<file path="config.mk">
export PLATFORM = ihp-sg13g2
export DESIGN_NAME = ex_muldiv_unit
export DESIGN_NICKNAME = d
export VERILOG_FILES = /design/src/rtl/ex_muldiv_unit.sv
export SDC_FILE = /design/constraint.sdc
export NUM_CORES = 2
export LEC_CHECK = 0
export BUFFER_PORTS_ARGS = -buffer_cell sg13g2_buf_4
export CAP_MARGIN = 5
export CORE_UTILIZATION = 60
export DETAILED_ROUTE_END_ITERATION = 10
export GPL_ROUTABILITY_DRIVEN = 0
export PLACE_DENSITY = 0.87
export SETUP_SLACK_MARGIN = 0.3
export SYNTH_ARGS = -nofsm -noshare
export SYNTH_HDL_FRONTEND = slang
export SYNTH_SLANG_ARGS = --single-unit
</file>
<file path="constraint.sdc">
create_clock -name CLK -period 6.9 [get_ports CLK]
set_clock_uncertainty 0.15 [all_clocks]
set_input_delay 1.38 -clock CLK [delete_from_list [all_inputs] [get_ports CLK]]
set_output_delay 1.38 -clock CLK [all_outputs]
set_load 0.01 [all_outputs]
</file>
<file path="src/rtl/ex_muldiv_unit.sv">
// ex_muldiv_unit: execute-stage M-extension unit for the RV32IM pipeline.
// Multiplies over a fixed two-edge path and divides with a 32-step
// restoring divider. BUSY stalls the front of the pipeline while an
// operation is in flight. DONE pulses for one cycle with RESULT valid.
module ex_muldiv_unit #(
  parameter int XLEN = 32
) (
  input  logic            CLK,
  input  logic            RST_N,
  input  logic            START,
  input  logic            FLUSH,
  input  logic [2:0]      FUNC3,
  input  logic [XLEN-1:0] OPERAND_A,
  input  logic [XLEN-1:0] OPERAND_B,
  output logic [XLEN-1:0] RESULT,
  output logic            BUSY,
  output logic            DONE
);

  typedef enum logic [1:0] {
    S_IDLE = 2'd0,
    S_MUL  = 2'd1,
    S_DIV  = 2'd2,
    S_FIN  = 2'd3
  } state_t;

  localparam logic [5:0]      DIV_STEPS = 6'(XLEN);
  localparam logic [XLEN-1:0] ALL_ONES  = {XLEN{1'b1}};
  localparam logic [XLEN-1:0] MOST_NEG  = {1'b1, {(XLEN-1){1'b0}}};

  state_t          state;
  logic [2:0]      func3_q;
  logic [XLEN:0]   mul_a_q;     // operand with its sign-extension bit
  logic [XLEN:0]   mul_b_q;
  logic [XLEN-1:0] quo_q;       // dividend shifting out, quotient shifting in
  logic [XLEN-1:0] rem_q;
  logic [XLEN-1:0] divisor_q;
  logic [5:0]      count_q;
  logic            q_neg_q;
  logic            r_neg_q;

  // Operand decode at acceptance time, from the raw ID/EX inputs.
  logic            a_mul_signed;
  logic            b_mul_signed;
  logic            div_signed;
  logic            div_is_rem;
  logic            div_by_zero;
  logic            div_overflow;
  logic [XLEN-1:0] a_abs;
  logic [XLEN-1:0] b_abs;
  logic [XLEN-1:0] special_result;

  // Datapath values derived from the latched state.
  logic [2*XLEN-1:0] mul_a64;
  logic [2*XLEN-1:0] mul_b64;
  logic [2*XLEN-1:0] product;
  logic [XLEN-1:0]   mul_result;
  logic [XLEN:0]     rem_shift;
  logic [XLEN:0]     rem_diff;
  logic              step_ok;
  logic [XLEN-1:0]   rem_next;
  logic [XLEN-1:0]   quo_next;
  logic [XLEN-1:0]   div_result;

  // Decode sign handling and the divide special cases for a new op.
  always_comb begin
    // NOTE: every always_comb output gets a default first so no path can leave it unassigned and infer a latch.
    a_mul_signed   = (FUNC3[1:0] != 2'b11);
    b_mul_signed   = ~FUNC3[1];
    div_signed     = ~FUNC3[0];
    div_is_rem     = FUNC3[1];
    div_by_zero    = (OPERAND_B == '0);
    div_overflow   = div_signed && (OPERAND_A == MOST_NEG) && (OPERAND_B == ALL_ONES);
    a_abs          = (div_signed && OPERAND_A[XLEN-1]) ? -OPERAND_A : OPERAND_A;
    b_abs          = (div_signed && OPERAND_B[XLEN-1]) ? -OPERAND_B : OPERAND_B;
    special_result = '0;
    if (div_by_zero) begin
      special_result = div_is_rem ? OPERAND_A : ALL_ONES;
    end else if (div_overflow) begin
      special_result = div_is_rem ? '0 : MOST_NEG;
    end
  end

  // Full 64-bit product of the sign-extended latched operands.
  always_comb begin
    mul_a64    = {{(XLEN-1){mul_a_q[XLEN]}}, mul_a_q};
    mul_b64    = {{(XLEN-1){mul_b_q[XLEN]}}, mul_b_q};
    product    = mul_a64 * mul_b64;
    mul_result = (func3_q == 3'b000) ? product[XLEN-1:0] : product[2*XLEN-1:XLEN];
  end

  // One restoring divide step plus the sign-corrected final answer.
  always_comb begin
    rem_shift  = {rem_q, quo_q[XLEN-1]};
    rem_diff   = rem_shift - {1'b0, divisor_q};
    step_ok    = ~rem_diff[XLEN];
    rem_next   = step_ok ? rem_diff[XLEN-1:0] : rem_shift[XLEN-1:0];
    quo_next   = {quo_q[XLEN-2:0], step_ok};
    div_result = func3_q[1] ? (r_neg_q ? -rem_next : rem_next)
                            : (q_neg_q ? -quo_next : quo_next);
  end

  // Control FSM with registered BUSY/DONE/RESULT and the datapath state.
  always_ff @(posedge CLK or negedge RST_N) begin
    // NOTE: all internal datapath registers are reset too, so a mid-op reset leaves no stale divider state behind.
    if (!RST_N) begin
      state     <= S_IDLE;
      RESULT    <= '0;
      BUSY      <= 1'b0;
      DONE      <= 1'b0;
      func3_q   <= '0;
      mul_a_q   <= '0;
      mul_b_q   <= '0;
      quo_q     <= '0;
      rem_q     <= '0;
      divisor_q <= '0;
      count_q   <= '0;
      q_neg_q   <= 1'b0;
      r_neg_q   <= 1'b0;
    end else begin
      // NOTE: non-blocking assignments keep every register sampling pre-edge values, independent of statement order.
      case (state)
        S_IDLE, S_FIN: begin
          state <= S_IDLE;
          BUSY  <= 1'b0;
          DONE  <= 1'b0;
          if (START && !FLUSH) begin
            func3_q <= FUNC3;
            if (!FUNC3[2]) begin
              mul_a_q <= {a_mul_signed & OPERAND_A[XLEN-1], OPERAND_A};
              mul_b_q <= {b_mul_signed & OPERAND_B[XLEN-1], OPERAND_B};
              state   <= S_MUL;
              BUSY    <= 1'b1;
            end else if (div_by_zero || div_overflow) begin
              RESULT <= special_result;
              state  <= S_FIN;
              DONE   <= 1'b1;
            end else begin
              quo_q     <= a_abs;
              divisor_q <= b_abs;
              rem_q     <= '0;
              count_q   <= DIV_STEPS;
              q_neg_q   <= div_signed && (OPERAND_A[XLEN-1] ^ OPERAND_B[XLEN-1]);
              r_neg_q   <= div_signed && OPERAND_A[XLEN-1];
              state     <= S_DIV;
              BUSY      <= 1'b1;
            end
          end
        end
        S_MUL: begin
          if (FLUSH) begin
            state <= S_IDLE;
            BUSY  <= 1'b0;
          end else begin
            RESULT <= mul_result;
            state  <= S_FIN;
            BUSY   <= 1'b0;
            DONE   <= 1'b1;
          end
        end
        S_DIV: begin
          if (FLUSH) begin
            state <= S_IDLE;
            BUSY  <= 1'b0;
          end else begin
            quo_q   <= quo_next;
            rem_q   <= rem_next;
            count_q <= count_q - 6'd1;
            if (count_q == 6'd1) begin
              RESULT <= div_result;
              state  <= S_FIN;
              BUSY   <= 1'b0;
              DONE   <= 1'b1;
            end
          end
        end
        default: begin
          state <= S_IDLE;
          BUSY  <= 1'b0;
          DONE  <= 1'b0;
        end
      endcase
    end
  end

endmodule

</file>
==> results by group <==
Worst hold path
  • Hold Crit Depth: 2
  • Hold Path Class: reg -> reg
  • WHS Endpoint: rem_q[27]$_DFFE_PN0P_
  • Hold Crit Start: rem_q[27]$_DFFE_PN0P_

Worst setup path
  • R2R setup slack: between 0.15 and 0.2 ns
  • RR Startpoint: mul_b_q[4]$_DFFE_PN0P_
  • Depth of the most critical reg-to-reg path: 47
  • Slowest cell on crit path: dfrbpq_2
  • Crit path top cell by count: a21oi_2
  • Crit start category: flop
  • Setup CP Type: reg -> reg
  • Worst EP required: approximately 7 ns
  • Reg2reg end: RESULT[14]$_DFFE_PN0P_
  • Crit. End Element: flop
  • Crit path max fanout: 6
  • Crit path DAT: between 6 and 7 ns
  • Critical path's largest stage delay: ~0.25 ns

Clocking
  • Root buffer cell: buf_16
  • H-Tree Depth: 2
  • Clock latency on the worst-skew pair: around 0.26 ns
  • Longest Clk Path Bufs: 3
  • CTS buffer count: 32
  • Post-CTS Hold Buffers: 0
  • Clock-pin transition on the worst setup and hold timing paths: roughly 0.03 ns
  • CTS tree: done
  • CTS Sinks: 209

Place
  • HPWL after detailed placement: around 250000 um
  • Port bufs: between 100 and 150
  • Cell area after placement: approximately 120000 sq um
  • Placed Cells: 11000

Layout
  • Non-Filler Instances: roughly 12000
  • Post-layout net count: approximately 12000
  • Syn-to-layout area delta: 0.258%
  • Share of post-route cells with drive strength above 1: between 6 and 7%
  • Diode count: 0
  • Number of fill cells: about 11000
  • Post-route cell area: ~130000 sq um

Floorplanning
  • N_taps: 0
  • Io pins: between 100 and 150
  • Die Span X: 494 um
  • Initial Utilization: between 60 and 70%
  • Core area: 210000 sq um
  • Die Y: 494 um
  • Rows: around 120
  • Die ar.: ~240000 sq um

Global routing
  • First-pass GRT wire length: 459000 um
  • Gr usage total: 15.2%
  • Initial antenna violation count: 0
  • Vias in the first global route: slightly below 70000
  • Overflow after GRT: 0
  • Largest net degree at the start of global routing: 9

Synthesis
  • Seq cells post-synth: approximately 210
  • Net Count, Synth: 11500
  • Cell taking the most area after synthesis: xnor2_1
  • Post-synth top cells: nand2_1 (1922), xnor2_1 (1877), o21ai_1 (1168)
  • Synth warn: 1
  • Area share of the largest cell type after synthesis: ~22%
  • Mapped Cells: roughly 11000
  • Most common cell in the synthesized netlist: nand2_1
  • Synth cell types: 39
  • Avg Cell Area, Syn: around 11 sq um
  • Top cells by area, synth: xnor2_1 (22%), nand2_1 (11%), o21ai_1 (8.4%), dfrbpq_1 (8.1%), xor2_1 (6.7%)
  • Synth Flop Type: dfrbpq_1
  • Register area share after synthesis: 8.09%
  • Cell Area, Synth: approximately 130000 sq um

Routing
  • Via-to-Cell Ratio: 6.89
  • DRC: 0
  • Total routed wirelength: approximately 310000 um
  • Vias: 80000
  • DR WL/cell: 27.0 um
  • Final ANT Viol Nets: 0
  • Router iterations before antenna repair: 5
  • DR iter-0 viols: roughly 8000

STA
  • Slew @ Worst Pin: between 0.6 and 0.7 ns
  • Fin. Hold Viols: 0
  • Final Setup Violations: 0
  • Final worst path period share: 97.6%
  • Hold Slack: around 0.14 ns
  • Slew headroom: 74.4%
  • Final max-slew violation count: 0
  • F_max: between 100 and 150 MHz
  • Setup TNS: 0 ns
  • Max-fanout violation count: 0
  • RSZ-0062 raised after global routing: yes
  • Final min period: between 6 and 7 ns

Flow run
  • Max_cap viols: 0

Outcome
  • Status: finished, final reports clean
## worst max-delay path: cells and delay by family, from the launching register on
family,cells,cell delay [ns]
compound gates,18,2.22
xor+xnor,8,1.17
buf+inv,10,1.20
flops,1,0.25
simple gates,11,1.61
## metal layers
| layer | part of all wire, % | wire length [um] | global-route usage [%] |
|---|---|---|---|
| Metal5 | 0.48 | 1500 | 0.0848 |
| Metal3 | 39 | 121000 | 21.5 |
| Metal4 | 16 | 50900 | 3.24 |
| Metal2 | 45 | 140000 | 37.5 |
## metrics by stage
stage / util, % / worst slack (ns)
after floorplan: - / 1.17
after global placement: 57.0 / 0.259
after detailed placement: 57.0 / 0.0155
after CTS: 58.1 / 0.298
after global routing: 60.5 / -0.0634
final: 60.5 / 0.165
## final cells by class
| type | count | area, sq um | share of cell area [%] |
|---|---|---|---|
| Timing Repair Buffer | 1580 | 13800 | 10.9 |
| Multi-Input combinational cell | 9533 | 99800 | 78.6 |
| Clock buffer | 34 | 1540 | 1.22 |
| Inverter | 257 | 1400 | 1.11 |
| Sequential cell | 209 | 10300 | 8.13 |
| Clock inverter | 1 | 5.44 | 0.00429 |
## cell families after synthesis
family | count (synthesis) | synth area share [%]
compound gates | 2464 | 19.2
xor+xnor | 2460 | 28.2
buf+inv | 1680 | 13.5
flops | 209 | 8.09
mux | 114 | 1.65
simple gates | 4495 | 29.4
## how the worst max path moves through the flow
| stage | startpoint | endpoint | slack (ns) | cells past startpoint |
|---|---|---|---|---|
| 3_3_place_gp | mul_a_q[5]$_DFFE_PN0P_ | RESULT[26]$_DFFE_PN0P_ | 0.26 | 43 |
| 4_1_cts | mul_b_q[19]$_DFFE_PN0P_ | RESULT[26]$_DFFE_PN0P_ | 0.30 | 44 |
| 3_5_place_dp | mul_b_q[19]$_DFFE_PN0P_ | RESULT[26]$_DFFE_PN0P_ | 0.02 | 43 |
| 2_1_floorplan | mul_b_q[4]$_DFFE_PN0P_ | RESULT[26]$_DFFE_PN0P_ | 1.17 | 51 |
| 6_report | mul_b_q[4]$_DFFE_PN0P_ | RESULT[14]$_DFFE_PN0P_ | 0.16 | 47 |
| 5_1_grt | mul_b_q[4]$_DFFE_PN0P_ | RESULT[30]$_DFFE_PN0P_ | -0.06 | 48 |
## state kept, by name (all words and copies together) (netlist names), 3 cells and up
| signal | flops |
|---|---|
| RESULT | 32 |
| count_q | 6 |
| divisor_q | 32 |
| func3_q | 3 |
| mul_a_q | 33 |
| mul_b_q | 33 |
| quo_q | 32 |
| rem_q | 32 |
## what timing repair did
action | CTS | global route
pin swaps | 65 | 392
gates resized for setup | 44 | 337
setup buffers | 88 | 491
setup endpoints to repair | 14 | 23
## layout by cell type, fill, tap and decap left out, drive strengths merged
cell / count
nand4: 241
nor2b: 148
nand2b: 277
a21oi: 658
o21ai: 1168
buf: 1614
and4: 15
nand3: 159
and3: 70
or3: 64
nor4: 31
xnor2: 1877
or2: 273
dfrbpq: 209
nand3b: 26
nor2: 804
a221oi: 88
and2: 302
inv: 258
nand2: 1930
a21o: 238
nor3: 141
mux4: 1
or4: 14
xor2: 583
mux2: 113
a22oi: 312
Power is left out: the tool's default activity adds up to more than one toggle a clock period on the data nets, which glitch-free logic cannot reach.
